### src/rtl/branch_predictor_if.sv
// Fetch-side lookup and resolve-side update bundle for the tournament predictor.
// master: fetch/resolve logic driving pc and updates; slave: the predictor.
interface branch_predictor_if #(
  parameter int LS = 8,
  parameter int GS = 6
);
  logic [15:0]   pc_in;
  logic          br_pr_out;
  logic [1:0]    pred_out;
  logic [LS-1:0] local_index_out;
  logic [GS-1:0] global_index_out;
  logic          init_busy;
  logic          upd_valid;
  logic          upd_taken;
  logic [1:0]    upd_pred;
  logic [LS-1:0] upd_local_index;
  logic [GS-1:0] upd_global_index;

  modport master (
    output pc_in, upd_valid, upd_taken, upd_pred,
    output upd_local_index, upd_global_index,
    input  br_pr_out, pred_out, local_index_out,
    input  global_index_out, init_busy
  );

  modport slave (
    input  pc_in, upd_valid, upd_taken, upd_pred,
    input  upd_local_index, upd_global_index,
    output br_pr_out, pred_out, local_index_out,
    output global_index_out, init_busy
  );
endinterface

### src/rtl/branch_predictor.sv
// Tournament branch predictor: local/global 2-bit PHTs plus chooser.
// Ports: clk, reset (async active-low), bus (slave: lookup + update).
module branch_predictor #(
  parameter int ls = 8,
  parameter int gs = 6
) (
  input logic               clk,
  input logic               reset,
  branch_predictor_if.slave bus
);
  localparam int LN = 2 ** ls;
  localparam int GN = 2 ** gs;

  typedef enum logic {
    INIT = 1'b0,
    RUN  = 1'b1
  } state_t;

  state_t        state, state_nx;
  logic [ls-1:0] init_ctr, ctr_nx;
  logic [gs-1:0] ghr, ghr_nx;

  logic [1:0] lpht    [LN];
  logic [1:0] gpht    [GN];
  logic [1:0] chooser [GN];

  logic [ls-1:0] li;
  logic [gs-1:0] gi;
  logic          l_bit, g_bit, sel_g;

  logic          l_we, g_we, c_we;
  logic [ls-1:0] l_wa;
  logic [gs-1:0] g_wa, c_wa;
  logic [1:0]    l_wd, g_wd, c_wd;

  logic          br_pr, busy;
  logic [1:0]    pred;
  logic          init_g;
  logic          unused_pc;

  function automatic logic [1:0] sat(
    input logic [1:0] c,
    input logic       up
  );
    if (up) return (c == 2'b11) ? c : c + 2'd1;
    return (c == 2'b00) ? c : c - 2'd1;
  endfunction

  assign li    = bus.pc_in[ls:1];
  assign gi    = bus.pc_in[gs:1] ^ ghr;
  assign l_bit = lpht[li][1];
  assign g_bit = gpht[gi][1];
  assign sel_g = chooser[gi][1];

  // init walker covers the smaller global tables only on its first GN steps
  assign init_g = int'(init_ctr) < GN;

  assign unused_pc = ^{bus.pc_in[15:ls+1], bus.pc_in[0]};

  always_ff @(posedge clk or negedge reset) begin
    if (!reset) begin
      state    <= INIT;
      init_ctr <= '0;
      ghr      <= '0;
    end else begin
      state    <= state_nx;
      init_ctr <= ctr_nx;
      ghr      <= ghr_nx;
    end
  end

  always_comb begin
    state_nx = state;
    ctr_nx   = init_ctr;
    ghr_nx   = ghr;
    busy     = 1'b1;
    pred     = 2'b00;
    br_pr    = 1'b0;
    l_we     = 1'b0;
    g_we     = 1'b0;
    c_we     = 1'b0;
    l_wa     = bus.upd_local_index;
    g_wa     = bus.upd_global_index;
    c_wa     = bus.upd_global_index;
    l_wd     = sat(lpht[bus.upd_local_index], bus.upd_taken);
    g_wd     = sat(gpht[bus.upd_global_index], bus.upd_taken);
    c_wd     = sat(chooser[bus.upd_global_index],
                   bus.upd_pred[0] == bus.upd_taken);
    unique case (state)
      INIT: begin
        l_we   = 1'b1;
        l_wa   = init_ctr;
        l_wd   = 2'b01;
        g_we   = init_g;
        c_we   = init_g;
        g_wa   = init_ctr[gs-1:0];
        c_wa   = init_ctr[gs-1:0];
        g_wd   = 2'b01;
        c_wd   = 2'b01;
        ctr_nx = init_ctr + 1'b1;
        if (&init_ctr) state_nx = RUN;
      end
      RUN: begin
        busy  = 1'b0;
        pred  = {l_bit, g_bit};
        br_pr = sel_g ? g_bit : l_bit;
        if (bus.upd_valid) begin
          l_we   = 1'b1;
          g_we   = 1'b1;
          // chooser only learns when the components disagreed
          c_we   = bus.upd_pred[1] ^ bus.upd_pred[0];
          ghr_nx = {ghr[gs-2:0], bus.upd_taken};
        end
      end
      default: state_nx = INIT;
    endcase
  end

  always_ff @(posedge clk) begin
    if (l_we) lpht[l_wa] <= l_wd;
    if (g_we) gpht[g_wa] <= g_wd;
    if (c_we) chooser[c_wa] <= c_wd;
  end

  assign bus.br_pr_out        = br_pr;
  assign bus.pred_out         = pred;
  assign bus.local_index_out  = li;
  assign bus.global_index_out = gi;
  assign bus.init_busy        = busy;
endmodule

### src/flat_wrapper.sv
// flat-port wrapper written by rule: the top's interface ports become plain ports
module branch_predictor_flat 
#(
  parameter int ls = 8,
  parameter int gs = 6
)
  (clk, reset, bus_pc_in, bus_upd_valid, bus_upd_taken, bus_upd_pred, bus_upd_local_index, bus_upd_global_index, bus_br_pr_out, bus_pred_out, bus_local_index_out, bus_global_index_out, bus_init_busy);
  branch_predictor_if #(.LS(8), .GS(6)) bus_i ();
  input logic clk;
  input logic reset;
  input wire logic [$bits(bus_i.pc_in)-1:0] bus_pc_in;
  input wire logic [$bits(bus_i.upd_valid)-1:0] bus_upd_valid;
  input wire logic [$bits(bus_i.upd_taken)-1:0] bus_upd_taken;
  input wire logic [$bits(bus_i.upd_pred)-1:0] bus_upd_pred;
  input wire logic [$bits(bus_i.upd_local_index)-1:0] bus_upd_local_index;
  input wire logic [$bits(bus_i.upd_global_index)-1:0] bus_upd_global_index;
  output wire logic [$bits(bus_i.br_pr_out)-1:0] bus_br_pr_out;
  output wire logic [$bits(bus_i.pred_out)-1:0] bus_pred_out;
  output wire logic [$bits(bus_i.local_index_out)-1:0] bus_local_index_out;
  output wire logic [$bits(bus_i.global_index_out)-1:0] bus_global_index_out;
  output wire logic [$bits(bus_i.init_busy)-1:0] bus_init_busy;
  assign bus_i.pc_in = bus_pc_in;
  assign bus_i.upd_valid = bus_upd_valid;
  assign bus_i.upd_taken = bus_upd_taken;
  assign bus_i.upd_pred = bus_upd_pred;
  assign bus_i.upd_local_index = bus_upd_local_index;
  assign bus_i.upd_global_index = bus_upd_global_index;
  assign bus_br_pr_out = bus_i.br_pr_out;
  assign bus_pred_out = bus_i.pred_out;
  assign bus_local_index_out = bus_i.local_index_out;
  assign bus_global_index_out = bus_i.global_index_out;
  assign bus_init_busy = bus_i.init_busy;
  branch_predictor #(.ls(ls), .gs(gs)) u_core (.clk(clk), .reset(reset), .bus(bus_i));
endmodule
### config.mk
export PLATFORM = ihp-sg13g2
export DESIGN_NAME = branch_predictor_flat
export DESIGN_NICKNAME = d
export VERILOG_FILES = /design/src/rtl/branch_predictor_if.sv /design/src/rtl/branch_predictor.sv /design/src/flat_wrapper.sv
export SDC_FILE = /design/constraint.sdc
export NUM_CORES = 1
export LEC_CHECK = 0
export BUFFER_PORTS_ARGS = -buffer_cell sg13g2_buf_1
export CAP_MARGIN = 25
export CORE_ASPECT_RATIO = 1.2
export CORE_MARGIN = 25
export CORE_UTILIZATION = 35
export CTS_BUF_LIST = sg13g2_buf_16
export DETAILED_ROUTE_END_ITERATION = 10
export REMOVE_ABC_BUFFERS = 1
export SLEW_MARGIN = 30
export SYNTH_ARGS = -nofsm -noshare
export SYNTH_HDL_FRONTEND = slang
export SYNTH_SLANG_ARGS = --single-unit
export TNS_END_PERCENT = 5
### constraint.sdc
create_clock -name clk -period 4.25 [get_ports clk]
set_input_delay 0.425 -clock clk [delete_from_list [all_inputs] [get_ports clk]]
set_output_delay 0.425 -clock clk [all_outputs]
set_load 0.005 [all_outputs]
# Yosys cells after proc, flatten, opt, wreduce, memory -nomap -nowiden
# Memory sizes are Yosys's and may differ from the RTL's.
# Cells that the tools add are included.
classes:
  add_sub_neg: 7
  order_cmp: 1
  n_eq_ne: 4
  n_mux: 36
  n_bitwise: 3
  reduce_logical: 5
op_table:
  columns: ["cell", "n"]
  rows:
  - ["$mux 2", 16]
  - ["$mux 1", 15]
  - ["$add 8x1->8 const B", 1]
  - ["$lt 8x7->1 const B", 1]
  - ["$mux 8", 1]
  - ["$reduce_and 8->1", 1]
  - ["$add 2x1->2 const B", 3]
  - ["$eq 2x2->1 const B", 3]
  - ["$logic_not 2->1", 3]
  - ["$mux 6", 1]
  - ["$pmux 1 s2", 3]
  - ["$sub 2x1->2 const B", 3]
  - ["$xor 6x6->6", 1]
  - ["$reduce_and 2->1", 1]
  - ["$eq 1x1->1", 1]
  - ["$not 1->1", 1]
  - ["$xor 1x1->1", 1]
word_totals:
  register_bits: 15
  ram_bits: 768
  inputBits: 36
  out_inout_bits: 18
  wordCells: 62
  n_memories: 3
mem_list:
  columns: ["name", "depth", "width", "rd", "rd_ports_with_merged_regs", "write_ports", "line", "source"]
  rows:
  - ["u_core.lpht", 256, 2, 2, 0, 1, "branch_predictor.sv:23", "logic [1:0] lpht [LN];"]
  - ["u_core.chooser", 64, 2, 2, 0, 1, "branch_predictor.sv:25", "logic [1:0] chooser [GN];"]
  - ["u_core.gpht", 64, 2, 2, 0, 1, "branch_predictor.sv:24", "logic [1:0] gpht [GN];"]

# Logic depth before layout (Yosys ltp)
# Gate-level depths: netlist of the first run.
# An unclocked memory read counts as a cell.
depth:
  ltp_word: 6
  ltp_mapped: 16
  mapped_depth_nobuf: 9

# Worst setup path after synthesis of the first run
# OpenSTA, ideal clock, no wires.
synth_path:
  kind: "input-to-output"
  from: "in bus_pc_in[3]"
  to: "out bus_br_pr_out"
  t_arrival_ns: 1.882
  required_ns: 3.825
  path_slack_ns: 1.943
  path_stages: 9
  path_buffers: 3
  cell_sequence: "buf_1 -> buf_2 -> buf_2 -> mux4_1 -> mux4_1 -> mux4_1 -> mux4_1 -> nor2_1 -> nor2_1"
synth_between:
  elab_chain_len: 4
  word_cells_on_any_way: 6
  classes_between: "2 x mux; 1 x bitwise; 3 x memory"
synth_rtl:
  columns: ["item", "line", "source"]
  rows:
  - ["start, declared", "flat_wrapper.sv:11", "input wire logic [$bits(bus_i.pc_in)-1:0] bus_pc_in;"]
  - ["branches (longest 2 deep; another with $mem_v2 256x2)", null, null]
  - ["$mux 1 *", "branch_predictor.sv:106", "br_pr = sel_g ? g_bit : l_bit;"]
  - ["$mux 1 *", "branch_predictor.sv:89", "unique case (state)"]
  - ["end, declared", "flat_wrapper.sv:17", "output wire logic [$bits(bus_i.br_pr_out)-1:0] bus_br_pr_out;"]
# Every way passes the cells marked *.

# Final worst setup path of the first run
layout_path:
  from: "in bus_upd_local_index[2]"
  to: "mem u_core.lpht[98][1]"
layout_between:
  elab_chain_len: 6
  word_cells_on_any_way: 11
  classes_between: "2 x add/sub; 1 x eq/ne; 6 x mux; 1 x reduce/logical; 1 x memory"
layout_rtl:
  columns: ["item", "line", "source"]
  rows:
  - ["start, declared", "flat_wrapper.sv:15", "input wire logic [$bits(bus_i.upd_local_index)-1:0] bus_upd_local_index;"]
  - ["$mem_v2 256x2", null, null]
  - ["$add 2x1->2 / $eq 2x2->1 (equally long branches)", "branch_predictor.sv:45", "if (up) return (c == 2'b11) ? c : c + 2'd1;"]
  - ["$mux 2 (2 in series)", "branch_predictor.sv:45", null]
  - ["$mux 2", "branch_predictor.sv:46", "return (c == 2'b00) ? c : c - 2'd1;"]
  - ["$mux 2", "branch_predictor.sv:89", null]
  - ["end, declared", "branch_predictor.sv:23", null]
# Several ways; a longest one is shown, not always the timed one. The select of a mux whose other input is x is not followed.

==> results of run 1 <==
-- power breakdown --
part           switching (uW)  total (uW)  internal, uW
combinational             581        1020           436
sequential                  0        9490          9490
clock                    2340        6740          4400
-- flip-flops by register name (all words and copies together), names as in the netlist --
name / count
u_core.chooser: 128
u_core.ghr: 6
u_core.gpht: 128
u_core.init_ctr: 8
u_core.lpht: 512
u_core.state: 1
-- layer usage --
metal	part of all wire (%)	track usage [%]	up-vias	routed length (um)
Metal1	-	-	17971	-
Metal2	52	19.88	16946	98110
Metal3	43	12.53	1177	80570
Metal4	5.0	0.3724	14	9425
Metal5	0.060	0	-	112
-- kinds of logic (layout without fill, tap and decap cells) --
family	after synthesis	after routing	share of synthesized area (%)
simple gates	1415	1415	13.06
flops	783	783	44.90
buf+inv	698	957	9.423
mux	645	645	21.31
other cells	1	768	0.008495
compound gates	871	871	11.04
xor+xnor	15	15	0.2548
-- layout make-up --
class / instances / share of cell area (%)
clock inverters: 1 / 0.005755
multi-input cells: 2946 / 41.25
inverters: 273 / 1.581
flip-flops and latches: 783 / 40.55
tie cells: 768 / 5.893
clock buffers: 129 / 6.186
repair buffers: 554 / 4.525
-- through the flow --
stage | worst slack, ps | hold WS (ps)
floorplan | -8743 | 268.8
global placement | 359.1 | 287.9
detailed placement | 331.4 | 283.2
CTS | 771.7 | 290.3
global route | 540.1 | 316.5
finish | 721.1 | 291.7
-- critical path: stages --
cell and delay (ps):
buf_1 390, buf_4 320, buf_1 330, mux4_1 280, o21ai_1 70, a21oi_1 90
o21ai_1 130, nand3_1 90, nand2_1 120, nor3_2 260, buf_1 260, buf_1 240
buf_1 230, buf_1 240, nor2_1 90, a221oi_1 160
-- path summary, 6_finish.rpt --
kind,slack (ps),to,startpoint,cells past startpoint
min in group asynchronous,410,u_core.init_ctr[2],reset,1
max reg2reg,1430,u_core.lpht[98][1],u_core.lpht[107][1],13
max in group asynchronous,3530,u_core.init_ctr[6],reset,2
min reg2reg,290,u_core.init_ctr[0],u_core.init_ctr[0],1
min,290,u_core.init_ctr[0],u_core.init_ctr[0],1
max,720,u_core.lpht[98][1],bus_upd_local_index[2],16
-- cell usage in the layout (no fill, tap or decap), types with 6 or more instances in the layout --
cell	n
mux4_1	326
and2_1	22
nand2b_1	289
buf_2	52
buf_1	488
o21ai_1	295
inv_1	271
nor3_1	18
nor4_1	6
a221oi_1	267
nand3_1	23
or2_1	19
buf_4	7
dfrbpq_1	783
a21oi_1	276
buf_8	7
tiehi	768
nor2b_1	27
a21o_1	11
nand2_1	332
nor2_1	655
a22oi_1	22
buf_16	129
xnor2_1	10
mux2_1	319
==> results.rst, run 1 <==
.. list-table::
   :header-rows: 1

   * - Metric
     - Value
   * - Status
     - complete, but fails checks
   * - Violated checks
     - max-fanout violations
   * - Number of fill cells in the layout
     - 14.62k
   * - Mapped Area
     - 85440 um2
   * - Total of buffers placed on input and output ports
     - 45
   * - Max-fanout violation count
     - 1
   * - Number of distinct library cells after synthesis
     - 37
   * - Inserted tap cell count
     - 0
   * - Number of antenna violations at the first check in global routing
     - 1
   * - CTS Buf Count
     - 115
   * - Top flip-flop cell by instance count after synthesis
     - dfrbpq_1
   * - Level count of the clock H-tree
     - 4
   * - Clk buf depth
     - 3
   * - Min Tclk post-route
     - 3529 ps
   * - TritonCTS clock tree
     - done
   * - Layout cell share with drive strength beyond 1
     - 3.869%
   * - Number of standard-cell rows in the floorplan
     - 142
   * - Worst min-delay path class
     - reg2reg
   * - Chip Height
     - 591.2 um
   * - List of most frequent post-synthesis cells
     - dfrbpq_1 (783), nor2_1 (655), nand2_1 (332)
   * - Most instantiated library cell after synthesis
     - dfrbpq_1
   * - First-pass GRT wire length
     - 276700 um
   * - Worst Path Required
     - 4450 ps
   * - Post-route setup TNS
     - 0 ps
   * - Sum of overflow across all layers after global routing
     - 0
   * - Max-slew violation count
     - 0
   * - Count of final setup violators
     - 0
   * - Footprint of the multi-input gates
     - 39020 um2
   * - Post-detail-place hpwl
     - 144700 um
   * - Clock-pin transition on the worst setup and hold timing paths
     - 20 ps
   * - Transition time at the pin with the least slew margin
     - 839.7 ps
   * - Final GP Congestion
     - 0.5096
   * - Final Hold Violating Endpoints
     - 0
   * - Synthesis-to-finish area growth
     - 10.71%
   * - Maximum number of pins on one net before global-route repair
     - 17
   * - Critical path class
     - in2reg
   * - Placeable core region
     - 241700 um2
   * - Unrepaired setup endpoints after global routing
     - no
   * - Cells after synthesis
     - 4428
   * - Maximum clock rate
     - 0.2834 GHz
   * - Cell area after layout
     - 94580 um2
   * - Mapped Avg Cell Area
     - 19.29 um2
   * - Residual antenna-violating net count after detailed routing
     - 0
   * - Post-cts hold buffer count
     - 0
   * - Reported max-cap violation count
     - 0
   * - WL final
     - 188200 um
   * - Kind of capture point of the worst setup path
     - flip-flop
   * - Nets
     - 5477
   * - Clk_skew
     - 27.83 ps
   * - Ratio of final minimum period to clock period
     - 83.03%
   * - CP Launch Type
     - primary input
   * - Total Power
     - 17260 uW
   * - Final design utilization
     - 39.14%
   * - DRC violation count after routing
     - 0
   * - Vias in the first global route
     - 35.60k
   * - Maximum resistive drop on vdd
     - 11.09 mV
   * - N_diodes
     - 0
   * - Number of iterations in the first detailed-routing pass
     - 5
   * - Post-cts gate resize count
     - 0
   * - Synthesized flop and latch total
     - 783
   * - Cell count after placement
     - 5324
   * - 1st-iter DRT viols
     - 2411
   * - Vias post-DR
     - 36.11k
   * - Number of sinks driven by the clock tree
     - 783
   * - Largest driver fanout on the critical path
     - 8
   * - Total die area
     - 296200 um2
   * - Number of I/O pins
     - 54
   * - Wire length per cell after detailed routing
     - 34.51 um
   * - Area after DPL
     - 88730 um2
   * - Cell area power density
     - 182.4 nW/um2
   * - Number of buffers added for setup after CTS
     - 0
   * - Worst path arrival time
     - 3730 ps
   * - Detailed-route vias per instance
     - 6.620
   * - YS warnings
     - 1
   * - Cell accounting for the most synthesized area
     - dfrbpq_1
   * - Part of the Yosys area used for sequential elements
     - 44.90%
   * - Starting density of the core
     - 35.35%
   * - Total global routing track utilization
     - 8.022%
   * - Die W
     - 501.0 um
   * - Max transition margin
     - 66.51%
   * - Cells taking the most area after synthesis
     - dfrbpq_1 (45%), mux4_1 (15%), mux2_1 (6.8%), nor2_1 (5.6%), a221oi_1 (4.5%)
   * - Final non-filler cell total
     - 5454
   * - Register area
     - 38360 um2
   * - Clock root buffer master
     - buf_16
   * - Insertion delay to the later sink of the worst-skew pair
     - 380 ps
   * - Fraction of post-synthesis cell area in the top cell type by area
     - 44.90%
   * - Total leakage power
     - 9.736 uW
Note: power is estimated with default switching activity, not from simulation.
==> run 2: changes to the inputs <==
clock period = 3 ns   (was 4.25 ns; I/O delays follow)
==> results.rst, run 2 (synthesis results as in run 1) <==
.. list-table::
   :header-rows: 1

   * - Metric
     - Value
   * - Status
     - complete, but fails checks
   * - Violated checks
     - max-fanout violations
   * - CTS Buf Count
     - 115 (unchanged)
   * - Number of iterations in the first detailed-routing pass
     - 5 (unchanged)
   * - Largest stage delay, worst path
     - 270 ps (-120 ps)
   * - Max-fanout violation count
     - 1 (unchanged)
   * - N_diodes
     - 0 (unchanged)
   * - Slack of the worst reg-to-reg path
     - 460 ps (-970 ps)
   * - Ordered list of cells on the worst path
     - buf_1, buf_4, xor2_1, buf_4, buf_2, buf_1, mux4_1, mux4_1, mux4_1, and2_1, nor2_1, nor2_1, buf_1
   * - DRC violation count after routing
     - 0 (unchanged)
   * - Cell area power density
     - 254.2 nW/um2 (+39%)
   * - Worst path arrival time
     - 2420 ps (-1310 ps)
   * - Metal2 wire length
     - 99580 um (+1.5%)
   * - Clk buf depth
     - 3 (unchanged)
   * - Sum of overflow across all layers after global routing
     - 0 (unchanged)
   * - Maximum clock rate
     - 0.3673 GHz
   * - Unrepaired setup endpoints after global routing
     - no
   * - Footprint of the multi-input gates
     - 39020 um2 (unchanged)
   * - Most common library cell in the layout ignoring fill and taps
     - dfrbpq_1
   * - Max FFs per register
     - 512 (unchanged)
   * - Max transition margin
     - 75.43% (+8.9 points)
   * - Post-cts hold buffer count
     - 0 (unchanged)
   * - Layout cell share with drive strength beyond 1
     - 7.185% (+3.3 points)
   * - Number of I/O pins
     - 54 (unchanged)
   * - Cell area after layout
     - 97100 um2 (+2.7%)
   * - Largest regs
     - u_core.lpht (512), u_core.chooser (128), u_core.gpht (128)
   * - Number of antenna violations at the first check in global routing
     - 1 (unchanged)
   * - Highest routed metal layer
     - Metal5
   * - Number of buffers added for setup after CTS
     - 0 (unchanged)
   * - Worst Path Required
     - 2700 ps (-1750 ps)
   * - Maximum number of pins on one net before global-route repair
     - 17 (unchanged)
   * - Vias post-DR
     - 36.42k (+0.86%)
   * - Post-detail-place hpwl
     - 146800 um (+1.5%)
   * - CP Launch Type
     - primary input
   * - WL final
     - 188800 um (+0.29%)
   * - Post-cts gate resize count
     - 0 (unchanged)
   * - Routed wl Metal4
     - 9420 um (about the same)
   * - Clock root buffer master
     - buf_16
   * - Min Tclk post-route
     - 2722 ps
   * - Critical Path Slowest Stage Cell
     - buf_4
   * - Routed length on Metal3
     - 79400 um (-1.4%)
   * - Inserted tap cell count
     - 0 (unchanged)
   * - Largest driver fanout on the critical path
     - 8 (unchanged)
   * - Total leakage power
     - 9.626 uW (-1.1%)
   * - Final GP Congestion
     - 0.5030 (-1.3%)
   * - Final Hold Violating Endpoints
     - 0 (unchanged)
   * - Register with the most flip-flops
     - u_core.lpht
   * - Number of fill cells in the layout
     - 14.53k (-0.63%)
   * - Synthesis-to-finish area growth
     - 13.66%
   * - Die W
     - 501.0 um (unchanged)
   * - First-pass GRT wire length
     - 277900 um (+0.42%)
   * - Critical path class
     - in2out
   * - Count of final setup violators
     - 0 (unchanged)
   * - Number of sinks driven by the clock tree
     - 783 (unchanged)
   * - Maximum resistive drop on vdd
     - 7.989 mV (-28%)
   * - Area after DPL
     - 91250 um2 (+2.8%)
   * - Ratio of final minimum period to clock period
     - 90.75%
   * - Total Power
     - 24680 uW (+43%)
   * - Reported max-cap violation count
     - 0 (unchanged)
   * - Residual antenna-violating net count after detailed routing
     - 0 (unchanged)
   * - Most frequent cells in the layout
     - dfrbpq_1 (783), tiehi (768), nor2_1 (655)
   * - Level count of the clock H-tree
     - 4 (unchanged)
   * - Number of standard-cell rows in the floorplan
     - 142 (unchanged)
   * - Starting density of the core
     - 35.35% (unchanged)
   * - Total die area
     - 296200 um2 (unchanged)
   * - Max-slew violation count
     - 0 (unchanged)
   * - Clock-pin transition on the worst setup and hold timing paths
     - 20 ps (about the same)
   * - Kind of capture point of the worst setup path
     - primary output
   * - TritonCTS clock tree
     - done
   * - Nets
     - 5576 (+1.8%)
   * - Transition time at the pin with the least slew margin
     - 616.0 ps (-223.7 ps)
   * - Placeable core region
     - 241700 um2 (unchanged)
   * - Worst min-delay path class
     - reg2reg
   * - Total of buffers placed on input and output ports
     - 45 (unchanged)
   * - Chip Height
     - 591.2 um (unchanged)
   * - Register area
     - 38360 um2 (unchanged)
   * - Insertion delay to the later sink of the worst-skew pair
     - 370 ps (about the same)
   * - Detailed-route vias per instance
     - 6.558 (-0.94%)
   * - Vias in the first global route
     - 36.25k (+1.8%)
   * - 1st-iter DRT viols
     - 2385 (-1.1%)
   * - Total global routing track utilization
     - 8.026% (about the same)
   * - Wire length per cell after detailed routing
     - 33.99 um (-1.5%)
   * - Clk_skew
     - 14.04 ps (-13.79 ps)
## run 2: critical path, delay by kind of cell
kind / cells / cell delay, ps
multiplexers: 3 / 650
buffers and inverters: 6 / 1110
XOR/XNOR: 1 / 140
AND/OR/NAND/NOR: 3 / 200
## run 2: through the flow
stage	cells	setup TNS, ps	hold WS, ps	utilization, %	worst slack (ps)
floorplan	4770	-4670930	268.8	-	-9868
global placement	5422	0	289.1	37.75	88.50
detailed placement	5423	-303.1	284.7	37.76	-55.92
CTS	5553	0	186.3	40.18	252.0
global route	5553	0	188.1	40.18	145.7
finish	5553	0	293.1	40.18	277.6
## run 2: report_power, final
group | total [uW] | internal, uW | switching (uW)
logic | 1700 | 845 | 853
registers | 13400 | 13400 | 0
clock network | 9530 | 6230 | 3290
## run 2: layout make-up
class	instances	share of cell area, %
inverters	273	1.540
flip-flops and latches	783	39.50
clock buffers	129	6.026
multi-input cells	2946	40.18
clock inverters	1	0.005606
repair buffers	653	7.001
tie cells	768	5.740
## run 2: metal layers
layer / vias up / GRT usage [%]
Metal1: 18185 / -
Metal4: 39 / 0.4361
Metal3: 1154 / 12.37
Metal2: 17041 / 20.03
Metal5: - / 0
## run 2: path summary, 6_finish.rpt
kind                                     from                  to  cells after the start
min                        u_core.init_ctr[0]  u_core.init_ctr[0]                      1
min in group asynchronous               reset  u_core.init_ctr[2]                      1
min reg2reg                u_core.init_ctr[0]  u_core.init_ctr[0]                      1
max                              bus_pc_in[3]       bus_br_pr_out                     13
max reg2reg                      u_core.state  u_core.lpht[72][1]                      9
max in group asynchronous               reset       u_core.ghr[1]                      2
==> run 3: changes to the inputs <==
CORE_ASPECT_RATIO = 0.8   (was 1.2)
==> results.rst, run 3 (synthesis results as in run 1) <==
.. list-table::
   :header-rows: 1

   * - Metric
     - Value
   * - Critical Path Slowest Stage Cell
     - xnor2_1
   * - Max-slew violation count
     - 0 (unchanged)
   * - First-pass GRT wire length
     - 283900 um (+2.2%)
   * - Clock root buffer master
     - buf_16
   * - Clk_skew
     - 15.19 ps (+1.148 ps)
   * - Sequential group share of total power
     - 54.5% (about the same)
   * - Residual antenna-violating net count after detailed routing
     - 0 (unchanged)
   * - Maximum resistive drop on vdd
     - 19.13 mV (+140%)
   * - Relative contribution of the clock network to total power
     - 38.8% (+0.2 points)
   * - Post-detail-place hpwl
     - 148900 um (+1.4%)
   * - Vias in the first global route
     - 36.79k (+1.5%)
   * - Number of standard-cell rows in the floorplan
     - 116 (-18%)
   * - Status
     - complete, but fails checks
   * - TritonCTS clock tree
     - done
   * - 1st-iter DRT viols
     - 2042 (-14%)
   * - Cell area after layout
     - 96740 um2 (-0.37%)
   * - Maximum number of pins on one net before global-route repair
     - 17 (unchanged)
   * - Ordered list of cells on the worst path
     - xnor2_1, buf_2, buf_1, mux4_1, mux4_1, mux4_1, and2_1, nor2_1, nor2_1, buf_1
   * - Combinational Power Share
     - 6.8% (about the same)
   * - Switching power as a share of total power
     - 16.97% (+0.18 points)
   * - Most common library cell in the layout ignoring fill and taps
     - dfrbpq_1
   * - Cell area power density
     - 255.2 nW/um2 (+0.40%)
   * - Reported max-cap violation count
     - 0 (unchanged)
   * - Most frequent cell on the critical path
     - mux4_1
   * - Worst path arrival time
     - 2480 ps (+60 ps)
   * - Starting density of the core
     - 35.33% (about the same)
   * - Unrepaired setup endpoints after global routing
     - no
   * - Register with the most flip-flops
     - u_core.lpht
   * - Largest driver fanout on the critical path
     - 8 (unchanged)
   * - Layout cell share with drive strength beyond 1
     - 6.969% (-0.22 points)
   * - Post-cts hold buffer count
     - 0 (unchanged)
   * - Most frequent cells in the layout
     - dfrbpq_1 (783), tiehi (768), nor2_1 (655)
   * - CP Launch Type
     - flip-flop
   * - Critical path class
     - reg2out
   * - Transition time at the pin with the least slew margin
     - 580.6 ps (-35.34 ps)
   * - Final GP Congestion
     - 0.4900 (-2.6%)
   * - Violated checks
     - max-fanout violations
   * - Count of final setup violators
     - 0 (unchanged)
   * - Number of I/O pins
     - 54 (unchanged)
   * - WL final
     - 193200 um (+2.3%)
   * - Vias post-DR
     - 35.61k (-2.2%)
   * - Synthesis-to-finish area growth
     - 13.23%
   * - Max transition margin
     - 76.84% (+1.4 points)
   * - Final design utilization
     - 40.00% (-0.18 points)
   * - Final Hold Violating Endpoints
     - 0 (unchanged)
   * - Worst Path Required
     - 2700 ps (about the same)
   * - Clk buf depth
     - 3 (unchanged)
   * - Number of iterations in the first detailed-routing pass
     - 5 (unchanged)
   * - Level count of the clock H-tree
     - 4 (unchanged)
   * - Total global routing track utilization
     - 8.250% (+0.22 points)
   * - Min Tclk post-route
     - 2780 ps (+57.26 ps)
   * - Nets
     - 5562 (-0.25%)
   * - Insertion delay to the later sink of the worst-skew pair
     - 370 ps (about the same)
   * - CTS Buf Count
     - 115 (unchanged)
   * - Total of buffers placed on input and output ports
     - 45 (unchanged)
   * - Chip Height
     - 491.9 um (-17%)
   * - Kind of capture point of the worst setup path
     - primary output
   * - Number of buffers added for setup after CTS
     - 0 (unchanged)
   * - Inserted tap cell count
     - 0 (unchanged)
   * - Total die area
     - 296300 um2 (about the same)
   * - Max-fanout violation count
     - 1 (unchanged)
   * - Sum of overflow across all layers after global routing
     - 0 (unchanged)
   * - Area after DPL
     - 90880 um2 (-0.40%)
   * - Wire length per cell after detailed routing
     - 34.87 um (+2.6%)
   * - Largest stage delay, worst path
     - 310 ps (+40 ps)
   * - Placeable core region
     - 241800 um2 (about the same)
   * - Total leakage power
     - 9.654 uW (+0.28%)
   * - Detailed-route vias per instance
     - 6.429 (-2.0%)
   * - DRC violation count after routing
     - 0 (unchanged)
   * - Number of sinks driven by the clock tree
     - 783 (unchanged)
   * - Post-cts gate resize count
     - 0 (unchanged)
   * - Maximum clock rate
     - 0.3598 GHz (-2.1%)
   * - Power dissipated by switching net loads
     - 4188 uW (+1.1%)
   * - Largest regs
     - u_core.lpht (512), u_core.chooser (128), u_core.gpht (128)
   * - Number of antenna violations at the first check in global routing
     - 1 (unchanged)
   * - Max FFs per register
     - 512 (unchanged)
   * - Worst min-delay path class
     - in2async
   * - Number of fill cells in the layout
     - 14.54k (+0.11%)
   * - Die W
     - 602.4 um (+20%)
   * - Ratio of final minimum period to clock period
     - 92.66% (+1.9 points)
   * - Internal power
     - 20490 uW (-0.19%)
   * - Clock-pin transition on the worst setup and hold timing paths
     - 20 ps (about the same)
-- run 3: cell types whose count changed in the layout (fill, tap and decap cells not counted) --
cell	previous run	this run
antennanp	0	1
buf_1	399	398
buf_16	131	135
buf_2	115	116
buf_4	51	65
buf_8	86	54
-- run 3: final cells by class --
cell class	instances	area (um2)	share of cell area (%)
Multi-Input combinational cell	2946	39020	40.34
Antenna cell	1	5.443	0.005627
Clock inverter	1	5.443	0.005627
Sequential cell	783	38360	39.65
Inverter	273	1495	1.545
Clock buffer	129	5851	6.049
Tie cell	768	5574	5.762
Timing Repair Buffer	639	6430	6.647
-- run 3: metrics by stage --
step	hold slack, ps	cells	setup slack (ps)	total power, uW	TNS (ps)
2_1_floorplan	268.8	4770	-9868	14320	-4670930
3_3_place_gp	287.1	5408	179.5	15190	0
3_5_place_dp	288.1	5409	-29.27	15200	-58.29
4_1_cts	183.5	5539	124.8	24690	0
5_1_grt	198.5	5539	4.692	25190	0
6_report	272.5	5540	220.3	24690	0
-- run 3: final timing paths --
path	cells past startpoint	slack, ps	to	from
setup / recovery	10	220	bus_br_pr_out	u_core.ghr[0]
hold / removal	1	270	u_core.ghr[1]	reset
max in group asynchronous	2	2400	u_core.init_ctr[6]	reset
min in group clk	3	290	u_core.ghr[0]	bus_upd_valid
hold reg to reg	1	300	u_core.init_ctr[0]	u_core.init_ctr[0]
setup reg to reg	11	280	u_core.lpht[127][0]	u_core.state
-- run 3: worst max-delay path: cells and delay by family (launching register included) --
| kind | cells | cell delay, ps |
|---|---|---|
| DFF | 1 | 200 |
| buffers and inverters | 3 | 570 |
| muxes | 3 | 720 |
| xor gates and xnor gates | 1 | 310 |
| and+or+nand+nor | 3 | 290 |
-- run 3: metal layers --
metal / wire, um / track usage [%]
Metal4: 5940 / 0.2699
Metal5: 131 / 0
Metal3: 98240 / 15.43
Metal2: 88890 / 17.42
-- run 3: power by group through the flow --
stage	Clock [uW]	Combinational [uW]	Sequential, uW
after floorplan	0	770	13600
after global placement	0	1640	13600
after detailed placement	0	1640	13600
after CTS	9600	1650	13400
after global routing	9970	1770	13400
final	9570	1670	13400
